<file path="config.mk">
export PLATFORM = ihp-sg13g2
export DESIGN_NAME = mem_lane_unit
export DESIGN_NICKNAME = d
export VERILOG_FILES = /design/src/rtl/mem_lane_unit.sv
export SDC_FILE = /design/constraint.sdc
export NUM_CORES = 1
export LEC_CHECK = 0
export BUFFER_PORTS_ARGS = -buffer_cell sg13g2_buf_2
export CAP_MARGIN = 30
export CORE_ASPECT_RATIO = 1.75
export CORE_MARGIN = 24
export CORE_UTILIZATION = 28
export CTS_CLUSTER_SIZE = 6
export DETAILED_ROUTE_END_ITERATION = 10
export HOLD_SLACK_MARGIN = 0.12
export PLACE_DENSITY_LB_ADDON = 0.12
export SKIP_LAST_GASP = 1
export SLEW_MARGIN = 25
export SYNTH_ARGS = -nofsm -noshare
export SYNTH_HDL_FRONTEND = slang
export SYNTH_SLANG_ARGS = --single-unit
</file>
<file path="constraint.sdc">
create_clock -name clk -period 1.9 [get_ports clk]
set_clock_uncertainty 0.1 [all_clocks]
set_input_delay 0.19 -clock clk [delete_from_list [all_inputs] [get_ports clk]]
set_output_delay 0.19 -clock clk [all_outputs]
set_load 0.1 [all_outputs]
</file>
<file path="src/rtl/mem_lane_unit.sv">
// mem_lane_unit: byte-lane steering between the M-stage load/store port and
// data memory. Produces byte enables and lane-shifted store data, merges and
// sign/zero-extends load data, and either splits word-boundary-crossing
// accesses into two memory beats or reports them as address exceptions.
module mem_lane_unit #(
  parameter int DATA_W          = 32,
  parameter bit ALLOW_UNALIGNED = 1'b0,
  parameter int ADDR_W          = 32
) (
  input  logic              clk,
  input  logic              reset,
  input  logic              req_valid,
  output logic              req_ready,
  input  logic              req_we,
  input  logic [1:0]        req_size,
  input  logic              req_signed,
  input  logic [ADDR_W-1:0] req_addr,
  input  logic [DATA_W-1:0] req_wdata,
  output logic              rsp_valid,
  output logic [DATA_W-1:0] rsp_rdata,
  output logic              rsp_exc,
  output logic              mem_valid,
  input  logic              mem_ready,
  output logic              mem_we,
  output logic [ADDR_W-1:0] mem_addr,
  output logic [DATA_W/8-1:0] mem_be,
  output logic [DATA_W-1:0] mem_wdata,
  input  logic [DATA_W-1:0] mem_rdata
);

  localparam int NB = DATA_W / 8;     // byte lanes
  localparam int OW = $clog2(NB);     // lane-offset bits
  localparam int CW = 5;              // wide enough for off + nbytes (max 15)
  localparam int SW = CW + 3;         // bit-shift amount width
  localparam int BW = 2 * NB;         // byte enables across two beats

  typedef enum logic [1:0] {IDLE, BEAT0, BEAT1, RESP} state_t;

  state_t              state_q, state_d;
  logic                we_q, we_d;
  logic [1:0]          size_q, size_d;
  logic                signed_q, signed_d;
  logic [ADDR_W-1:0]   addr_q, addr_d;
  logic [DATA_W-1:0]   wdata_q, wdata_d;
  logic                exc_q, exc_d;
  logic [DATA_W-1:0]   rd0_q, rd0_d;
  logic [DATA_W-1:0]   rd1_q, rd1_d;

  // Decode of the incoming request, used to pick the exception path at accept.
  logic [CW-1:0] in_nbytes, in_off;
  logic          in_cross, in_misal, in_exc;

  assign in_nbytes = CW'(1) << req_size;
  assign in_off    = CW'(req_addr[OW-1:0]);
  assign in_cross  = (in_off + in_nbytes) > CW'(NB);
  assign in_misal  = (in_off & (in_nbytes - CW'(1))) != '0;
  assign in_exc    = (in_nbytes > CW'(NB)) || (!ALLOW_UNALIGNED && (in_cross || in_misal));

  // Decode of the captured access, which drives both beats and the merge.
  logic [CW-1:0]       nbytes_w, off_w;
  logic                cross_w;
  logic [SW-1:0]       bit_sh, bit_sh_hi;
  logic [BW-1:0]       be_wide;
  logic [2*DATA_W-1:0] wd_wide;
  logic [ADDR_W-1:0]   beat_base;

  assign nbytes_w  = CW'(1) << size_q;
  assign off_w     = CW'(addr_q[OW-1:0]);
  assign cross_w   = (off_w + nbytes_w) > CW'(NB);
  assign bit_sh    = {off_w, 3'b000};
  assign bit_sh_hi = SW'(DATA_W) - bit_sh;
  // Low half of each wide vector is beat 0, high half is the spill into beat 1.
  assign be_wide   = ((BW'(1) << nbytes_w) - BW'(1)) << off_w;
  assign wd_wide   = {{DATA_W{1'b0}}, wdata_q} << bit_sh;
  assign beat_base = {addr_q[ADDR_W-1:OW], {OW{1'b0}}};

  // Load merge: beat-0 bytes shifted down, beat-1 bytes filling the top.
  logic [DATA_W-1:0] raw, ext;
  logic [NB-1:0]     lane_msb;
  logic              sign_bit;

  assign raw      = (rd0_q >> bit_sh) | (cross_w ? (rd1_q << bit_sh_hi) : '0);
  assign sign_bit = signed_q && lane_msb[OW'(nbytes_w - CW'(1))];

  for (genvar gi = 0; gi < NB; gi++) begin : g_lane
    assign lane_msb[gi]     = raw[8*gi+7];
    assign ext[8*gi +: 8]   = (CW'(gi) < nbytes_w) ? raw[8*gi +: 8] : {8{sign_bit}};
  end

  // Beat FSM: next state, request capture and all handshake outputs.
  always_comb begin
    state_d   = state_q;
    we_d      = we_q;
    size_d    = size_q;
    signed_d  = signed_q;
    addr_d    = addr_q;
    wdata_d   = wdata_q;
    exc_d     = exc_q;
    rd0_d     = rd0_q;
    rd1_d     = rd1_q;
    req_ready = 1'b0;
    rsp_valid = 1'b0;
    rsp_rdata = '0;
    rsp_exc   = 1'b0;
    mem_valid = 1'b0;
    mem_we    = 1'b0;
    mem_addr  = '0;
    mem_be    = '0;
    mem_wdata = '0;
    case (state_q)
      IDLE: begin
        req_ready = 1'b1;
        if (req_valid) begin
          we_d     = req_we;
          size_d   = req_size;
          signed_d = req_signed;
          addr_d   = req_addr;
          wdata_d  = req_wdata;
          exc_d    = in_exc;
          state_d  = in_exc ? RESP : BEAT0;
        end
      end
      BEAT0: begin
        mem_valid = 1'b1;
        mem_we    = we_q;
        mem_addr  = beat_base;
        mem_be    = be_wide[NB-1:0];
        mem_wdata = wd_wide[DATA_W-1:0];
        if (mem_ready) begin
          rd0_d   = mem_rdata;
          state_d = cross_w ? BEAT1 : RESP;
        end
      end
      BEAT1: begin
        mem_valid = 1'b1;
        mem_we    = we_q;
        mem_addr  = beat_base + ADDR_W'(NB);
        mem_be    = be_wide[BW-1:NB];
        mem_wdata = wd_wide[2*DATA_W-1:DATA_W];
        if (mem_ready) begin
          rd1_d   = mem_rdata;
          state_d = RESP;
        end
      end
      RESP: begin
        rsp_valid = 1'b1;
        rsp_exc   = exc_q;
        rsp_rdata = (we_q || exc_q) ? '0 : ext;
        state_d   = IDLE;
      end
      default: state_d = IDLE;
    endcase
  end

  // State and captured-request registers; reset abandons any access in flight.
  always_ff @(posedge clk) begin
    if (reset) begin
      state_q  <= IDLE;
      we_q     <= 1'b0;
      size_q   <= '0;
      signed_q <= 1'b0;
      addr_q   <= '0;
      wdata_q  <= '0;
      exc_q    <= 1'b0;
      rd0_q    <= '0;
      rd1_q    <= '0;
    end else begin
      state_q  <= state_d;
      we_q     <= we_d;
      size_q   <= size_d;
      signed_q <= signed_d;
      addr_q   <= addr_d;
      wdata_q  <= wdata_d;
      exc_q    <= exc_d;
      rd0_q    <= rd0_d;
      rd1_q    <= rd1_d;
    end
  end

endmodule

</file>
==> results.yml, run 1 <==
flow_run:
  max_cap_violations: 0
power:
  vdd_ir_drop_max_mv: 5.42
  power_leakage_nw: 1970
  seq_power_share_pct: 37.5
  pwr-share-clk_pct: 47.5
  p_sw_share_pct: 20.9
  power_switching_mw: 2.19
  p_int_mw: 8.30
  power.density_nw_per_um2: 410
  combPwrFrac_pct: 15.0
detailed_routing:
  drt_iter0_markers: 343
  finalWirelength_mm: 45.9
  avgViaCountPerCell: 5.43
  drt_pass1_iterations: 4
  routedWlPerCell_um: 28.8
  metal2_length_mm: 23.8
  wl_metal3_mm: 21.3
  detail-route-antenna-nets: 0
  drc: 0
  vias: 8667
  wl_metal4_um: 831
synthesis:
  yosysTopAreaCellShare_pct: 41.2
  synth_ff_type: "dfrbpq_1"
  yosysTopAreaCell: "dfrbpq_1"
  ys_seq_elements: 127
  syn_area_um2: 15100
  synthTopCellsByArea: "dfrbpq_1 41%, nand2_1 15%, a21oi_1 9.0%"
  syn_area_per_cell_um2: 14.8
  ys_seq_area_share_pct: 41.2
  synth_warnings: 1
  synthDistinctLibCells: 35
  synthCells: 1021
sta:
  rsz0062_at_grt: "yes"
  final_hold_viol_count: 0
  setup_violations: 1
  worstMarginPinSlew_ps: 325
  period_needed_ps: 1910
  drv_fanout: 1
  slew_headroom_pct: 87.1
  final.period_utilization_pct: 101
  fmax_mhz: 523
  slew_viol_final: 0
  worst_slack_ps: -12.2
worst_setup_path:
  required_ps: 1610
  crit_type: "flop to primary output"
  crit_path_start_kind: "flop"
  critPathMaxFanout: 6
  critPathMaxStageDelay_ps: 240
  critPathCaptureType: "primary output"
  cp_cell_sequence: "and4_2 > nand4_1 > buf_2 > nor4_2 > mux2_2 > buf_16"
  regToRegSetupSlack_ps: 220
  crit_arrival_ps: 1620
  crit_family: "simple AND/OR/NAND/NOR gates"
  slowest_stage: "and4_2"
  path_buf_inv: 2
placed_design:
  place_area_um2: 20900
  placed_cells: 1396
  place.gp.congestion: 0.539
  dpl.hpwl_mm: 36.9
  portBuffers: 206
cts:
  cts-htree-levels: 5
  clkSinkCount: 127
  numCtsBuffers: 49
  clkTransAtPathRegs_ps: 20
  insertion_delay_ps: 300
  cts_tree: "done"
  cts-root-buf: "buf_16"
  ctsLongestPathBuffers: 3
grt:
  antenna_found_initial: 0
  track_usage_pct: 7.61
  gr-total-overflow: 0
  grt_pass1_vias: 9174
  grt_max_degree: 17
  grt_pass1_wl_mm: 67.4
die:
  die-area_um2: 79400
  rows: 80
  dieWidth_um: 224
  core_um2: 53000
  die_y_um: 355
  start_util_pct: 28.5
  ioPinCount: 209
  taps: 0
layout:
  layout_commonest_cell: "nand2_1"
  seqCellArea_um2: 6270
  layout_common_cells: "309 x nand2_1, 149 x buf_2, 144 x a21oi_1"
  layout.nets: 1701
  stdcell_count: 1596
  design_area_um2: 25600
  multi_input_area_um2: 7870
  fillers: 3108
  n_antenna_cell: 0
  drive_gt1_share_pct: 24.3
  area_growth_pct: 69.2
run_status:
  status: "complete, but fails checks"
  violations: "max-fanout violations, negative setup slack"
hold_path:
  hold_class: "flop to flop"
==> registers in the layout, summed over array words and instances, names as in the netlist, 2 cells and up <==
register,cells
addr_q,32
rd0_q,32
rd1_q,24
size_q,2
state_q,2
wdata_q,32
==> final timing paths <==
path | startpoint | to | depth (start not counted)
max reg2reg | state_q[1] | addr_q[5] | 9
min reg2reg | wdata_q[27] | wdata_q[27] | 2
max | addr_q[2] | mem_addr[29] | 6
min | wdata_q[27] | wdata_q[27] | 2
==> cells in the mapped netlist, types with 2 or more instances <==
master      n
a21o_1      2
a21oi_1   150
a22oi_1    19
and2_1     22
and4_1      5
buf_1      37
buf_2      41
buf_4      14
buf_8       7
dfrbpq_1  127
inv_1      35
mux2_1     30
mux4_1     32
nand2_1   311
nand2b_1    5
nand3_1     6
nand3b_1    2
nand4_1     8
nor2_1     51
nor2b_1    12
nor3_1     15
nor3_2      4
nor4_1      4
nor4_2      2
o21ai_1    57
or3_1       4
or3_2       2
xnor2_1     4
xor2_1      7
==> through the flow <==
stage / setup slack (ps) / hold WS, ps / TNS (ps) / util, % / power, mW
CTS: -74.1 / 199 / -690 / 47.3 / 10.5
global route: -122 / 211 / -592 / 48.3 / 10.8
detailed placement: 180 / 193 / 0 / 39.4 / 5.34
floorplan: 0.254 / 177 / 0 / - / 4.79
finish: -12.2 / 196 / -12.2 / 48.3 / 10.5
global placement: 190 / 188 / 0 / 39.4 / 5.34
==> kinds of logic (layout without fill, tap and decap cells) <==
family	count (synthesis)	after routing	share of synthesized area, %
buf+inv	134	582	7.94
mux	62	62	11.7
other cells	2	129	0.0961
xor+xnor	11	11	1.06
flops	127	127	41.2
simple gates	456	456	24.0
compound gates	229	229	14.1
==> worst register-to-register path, stage by stage (launching register included) <==
cell and delay, ps:
dfrbpq_2 210, buf_1 100, nor2_1 150, and2_1 280, buf_8 160, buf_8 80
buf_1 140, buf_1 110, nand2_1 100, a21oi_1 100
==> power groups by stage <==
stage / clock (mW) / sequential [mW] / combinational [mW]
after global placement: 0 / 3.95 / 1.39
after CTS: 5.04 / 3.93 / 1.55
after global routing: 5.18 / 3.95 / 1.70
final: 4.98 / 3.94 / 1.58
after detailed placement: 0 / 3.95 / 1.39
after floorplan: 0 / 3.90 / 0.892
==> cell type report <==
class,instances,share of cell area (%)
Timing Repair Buffer,497,31.6
Multi-Input combinational cell,758,30.8
Sequential cell,127,24.5
Clock buffer,49,8.69
Tie cell,129,3.66
Inverter,35,0.766
Clock inverter,1,0.0213
==> layer usage <==
layer | GRT usage [%] | part of all wire [%] | up-vias
Metal1 | - | - | 4598
Metal3 | 12.5 | 46 | 110
Metal4 | 0.185 | 1.8 | 0
Metal5 | 0 | 0 | -
Metal2 | 18.4 | 52 | 3959
==> timing repair <==
item / in CTS / in global routing
setup buffers: 9 / 38
gates resized for setup: 42 / 62
pin swaps: 21 / 23
hold endpoints to repair: 127 / 0
setup endpoints to repair: 67 / 86
hold buffers: 103 / 0
Power figures use the tool's default switching activity.
==> run 2: changes to the inputs <==
Settings changed: SKIP_CTS_REPAIR_TIMING set to 1.
==> results.yml, run 2 (same netlist as run 1, synthesis figures left out) <==
detailed_routing:
  drc: 0
  detail-route-antenna-nets: 0
  drt_pass1_iterations: 4
  routedWlPerCell_um: 28.9
  vias: 8670
  avgViaCountPerCell: 5.46
  drt_iter0_markers: 343
  finalWirelength_mm: 46.0
die:
  taps: 0
  core_um2: 53000
  rows: 80
  dieWidth_um: 224
  die-area_um2: 79400
  ioPinCount: 209
  die_y_um: 355
  start_util_pct: 28.5
grt:
  gr-total-overflow: 0
  track_usage_pct: 7.51
  grt_pass1_vias: 8683
  grt_max_degree: 17
  antenna_found_initial: 0
  grt_pass1_wl_mm: 65.9
layout:
  multi_input_area_um2: 7870
  stdcell_count: 1588
  layout_commonest_cell: "nand2_1"
  layout_common_cells: "309 x nand2_1, 156 x buf_2, 145 x a21oi_1"
  drive_gt1_share_pct: 24.1
  top_regs: "addr_q: 32 flops, rd0_q: 32 flops, wdata_q: 32 flops"
  n_antenna_cell: 0
  layout.nets: 1693
  seqCellArea_um2: 6260
  fillers: 3126
  area_growth_pct: 68.7
cts:
  clkSinkCount: 127
  ctsLongestPathBuffers: 3
  cts-root-buf: "buf_16"
  insertion_delay_ps: 300
  numCtsBuffers: 49
  clkTransAtPathRegs_ps: 20
  cts_tree: "done"
  cts-htree-levels: 5
sta:
  final.period_utilization_pct: 98.1
  setup_violations: 0
  drv_fanout: 1
  worst_slack_ps: 36.4
  final_hold_viol_count: 0
  slew_headroom_pct: 86.6
  fin_worst_hold_slack_ps: 196
  worstMarginPinSlew_ps: 335
  period_needed_ps: 1860
  rsz0062_at_grt: "yes"
  slew_viol_final: 0
  fmax_mhz: 537
run_status:
  status: "complete, but fails checks"
  violations: "max-fanout violations"
worst_setup_path:
  critPathCaptureType: "primary output"
  endpoint: "mem_addr[29]"
  setup.worst_path.start: "addr_q[2]"
  r2r_cells: 9
  required_ps: 1610
  cp_cell_sequence: "and4_2 > nand4_1 > buf_2 > nor4_2 > mux2_2 > buf_16"
  regToRegSetupSlack_ps: 210
  crit_arrival_ps: 1570
  slowest_stage: "and4_2"
  critPathMaxFanout: 6
  crit_type: "flop to primary output"
  reg2reg_to: "addr_q[5]"
  critPathMaxStageDelay_ps: 240
  r2r-start: "state_q[0]"
  crit_path_start_kind: "flop"
hold_path:
  hold_class: "flop to flop"
flow_run:
  max_cap_violations: 0
power:
  vdd_ir_drop_max_mv: 9.35
  power.density_nw_per_um2: 412
  power_leakage_nw: 1970
placed_design:
  placed_cells: 1396
  place.gp.congestion: 0.539
  dpl.hpwl_mm: 36.9
  pre_cts_slack_ps: 180
  portBuffers: 206
## run 2: changes by cell type in the layout (fill, tap and decap cells not counted), moves of 4 or more
cell      change
buf_2         +7
buf_4         -5
dfrbpq_1      +4
dfrbpq_2      -4
buf_1        -11
## run 2: power breakdown
group	internal, mW	total, mW	switching [mW]
Combinational	0.735	1.57	0.839
Sequential	3.84	3.93	0.0979
Clock	3.73	4.99	1.26
## run 2: worst max-delay path: cells and delay by family, from the launching register on
kind | cells | cell delay, ps
and+or+nand+nor | 3 | 570
buffers and inverters | 2 | 280
muxes | 1 | 230
DFF | 1 | 200
## run 2: area by class of cell
class                           count  share of cell area (%)
Clock inverter                      1                  0.0214
Tie cell                          129                    3.67
Clock buffer                       49                    8.72
Inverter                           35                   0.769
Multi-Input combinational cell    758                    30.9
Sequential cell                   127                    24.6
Timing Repair Buffer              489                    31.4
## run 2: worst min-delay path by stage
stage / from / to / slack, ps / cells after the start
finish: wdata_q[27] / wdata_q[27] / 200 / 2
global route: wdata_q[27] / wdata_q[27] / 210 / 2
CTS: req_addr[18] / addr_q[18] / -90 / 3
detailed placement: wdata_q[27] / wdata_q[27] / 190 / 2
global placement: rd1_q[21] / rd1_q[21] / 190 / 2
floorplan: rd0_q[0] / rd0_q[0] / 180 / 2
## run 2: per-stage QoR
stage	TNS, ps	total power, mW	area [um2]	util, %
floorplan	0	4.79	16100	-
global placement	0	5.34	20900	39.4
detailed placement	0	5.34	20900	39.4
CTS	-6170	10.4	23100	43.6
global route	-477	10.8	25500	48.1
finish	0	10.5	25500	48.1
## run 2: routing by layer
metal   wire length, um  vias to the layer above  track usage, %
Metal2            23800                     3958            18.0
Metal5               48                        -               0
Metal1                -                     4582               -
Metal3            21200                      128            12.4
Metal4              954                        2           0.185
==> run 3: changes to the inputs <==
Settings changed: CORE_MARGIN 24 to 20, SKIP_LAST_GASP 1 to not set.
==> results.yml, run 3 (same netlist as run 1, synthesis figures left out) <==
worst_setup_path:
  r2r_cells: 7
  critPathMaxFanout: 7
  crit_path_start_kind: "flop"
  crit_type: "flop to primary output"
  required_ps: 1610
  crit_arrival_ps: 1560
  reg2reg_to: "rd1_q[1]"
  regToRegSetupSlack_ps: 450
  critPathCaptureType: "primary output"
  r2r-start: "state_q[0]"
power:
  seq_power_share_pct: 37.6
  vdd_ir_drop_max_mv: 9.95
  power_switching_mw: 2.18
  p_int_mw: 8.28
  pwr-share-clk_pct: 47.6
  combPwrFrac_pct: 14.9
  p_sw_share_pct: 20.8
  power_leakage_nw: 1980
  power.density_nw_per_um2: 414
grt:
  track_usage_pct: 7.73
  antenna_found_initial: 0
  grt_pass1_vias: 8624
  grt_max_degree: 17
  grt_pass1_wl_mm: 63.6
  gr-total-overflow: 0
detailed_routing:
  finalWirelength_mm: 45.1
  detail-route-antenna-nets: 0
  routedWlPerCell_um: 28.3
  drt_iter0_markers: 476
  avgViaCountPerCell: 5.50
  drc: 0
  drt_pass1_iterations: 5
  vias: 8764
placed_design:
  dpl.hpwl_mm: 35.9
  placed_cells: 1393
  place.gp.congestion: 0.526
  portBuffers: 206
cts:
  cts_tree: "done"
  cts-root-buf: "buf_16"
  clkSinkCount: 127
  numCtsBuffers: 49
  ctsLongestPathBuffers: 3
  clkTransAtPathRegs_ps: 20
  cts-htree-levels: 5
  insertion_delay_ps: 290
sta:
  slew_viol_final: 0
  drv_fanout: 1
  slew_headroom_pct: 84.8
  final_hold_viol_count: 0
  period_needed_ps: 1850
  setup_violations: 0
  fin_worst_hold_slack_ps: 123
  final.period_utilization_pct: 97.2
  worstMarginPinSlew_ps: 381
  finalSetupTns_ps: 0
  rsz0062_at_grt: "yes"
  fmax_mhz: 542
die:
  start_util_pct: 28.5
  ioPinCount: 209
  rows: 80
  taps: 0
  core_um2: 53000
  die-area_um2: 74900
  die_y_um: 347
  dieWidth_um: 216
layout:
  stdcell_count: 1593
  layout.nets: 1698
  drive_gt1_share_pct: 23.6
  final_core_util_pct: 47.8
  top_regs: "addr_q: 32 flops, rd0_q: 32 flops, wdata_q: 32 flops"
  n_antenna_cell: 0
  area_growth_pct: 67.5
  fillers: 3077
  layout_common_cells: "309 x nand2_1, 158 x buf_2, 147 x a21oi_1"
  layout_commonest_cell: "nand2_1"
run_status:
  violations: "max-fanout violations"
  status: "complete, but fails checks"
hold_path:
  hold_class: "input port to flop"
  min_path_cells: 3
  min_to: "state_q[0]"
  min_from: "reset"
flow_run:
  max_cap_violations: 0
==> run 3: worst max-delay path by stage <==
stage                     depth (start not counted)  slack [ps]       endpoint       start
final                                             7          50   mem_addr[24]  addr_q[11]
after global routing                              6         -50   mem_addr[29]   addr_q[4]
after global placement                            7         170   mem_wdata[3]   addr_q[0]
after detailed placement                          7         140   mem_wdata[3]   addr_q[0]
after floorplan                                   8         0.3  rsp_rdata[22]  state_q[1]
after CTS                                         7        -210   mem_wdata[3]   addr_q[0]
==> run 3: power groups by stage <==
| stage | clock network, mW | logic, mW | registers [mW] |
|---|---|---|---|
| after detailed placement | 0 | 1.37 | 3.95 |
| after global placement | 0 | 1.36 | 3.95 |
| after floorplan | 0 | 0.892 | 3.90 |
| final | 4.98 | 1.56 | 3.93 |
| after global routing | 5.18 | 1.68 | 3.95 |
| after CTS | 5.04 | 1.37 | 3.93 |
==> run 3: critical path, stage by stage, from the launching register on <==
cell      delay, ps
dfrbpq_2        200
and4_2          210
nand4_1         190
buf_4           150
buf_8            90
nor3_2          100
mux2_2          230
buf_16          100
==> run 3: layout make-up <==
cell class | count | area [um2] | share of cell area [%]
Timing Repair Buffer | 494 | 7850 | 31.0
Inverter | 35 | 194 | 0.767
Multi-Input combinational cell | 758 | 7840 | 31.0
Clock buffer | 49 | 2220 | 8.78
Tie cell | 129 | 936 | 3.70
Sequential cell | 127 | 6260 | 24.7
Clock inverter | 1 | 5.44 | 0.0215
==> run 3: metal layers <==
metal | routed length [um] | global-route usage (%) | up-vias | part of all wire [%]
Metal1 | - | - | 4600 | -
Metal5 | 0 | 0 | - | 0
Metal2 | 24800 | 19.5 | 4022 | 55
Metal3 | 19300 | 12.0 | 142 | 43
Metal4 | 1020 | 0.0748 | 0 | 2.3
==> run 3: through the flow <==
step / instance area, um2 / setup slack, ps / power [mW]
floorplan: 16100 / 0.254 / 4.79
global placement: 20800 / 166 / 5.31
detailed placement: 20800 / 142 / 5.32
CTS: 23000 / -211 / 10.3
global route: 25300 / -46.4 / 10.8
finish: 25300 / 53.5 / 10.5
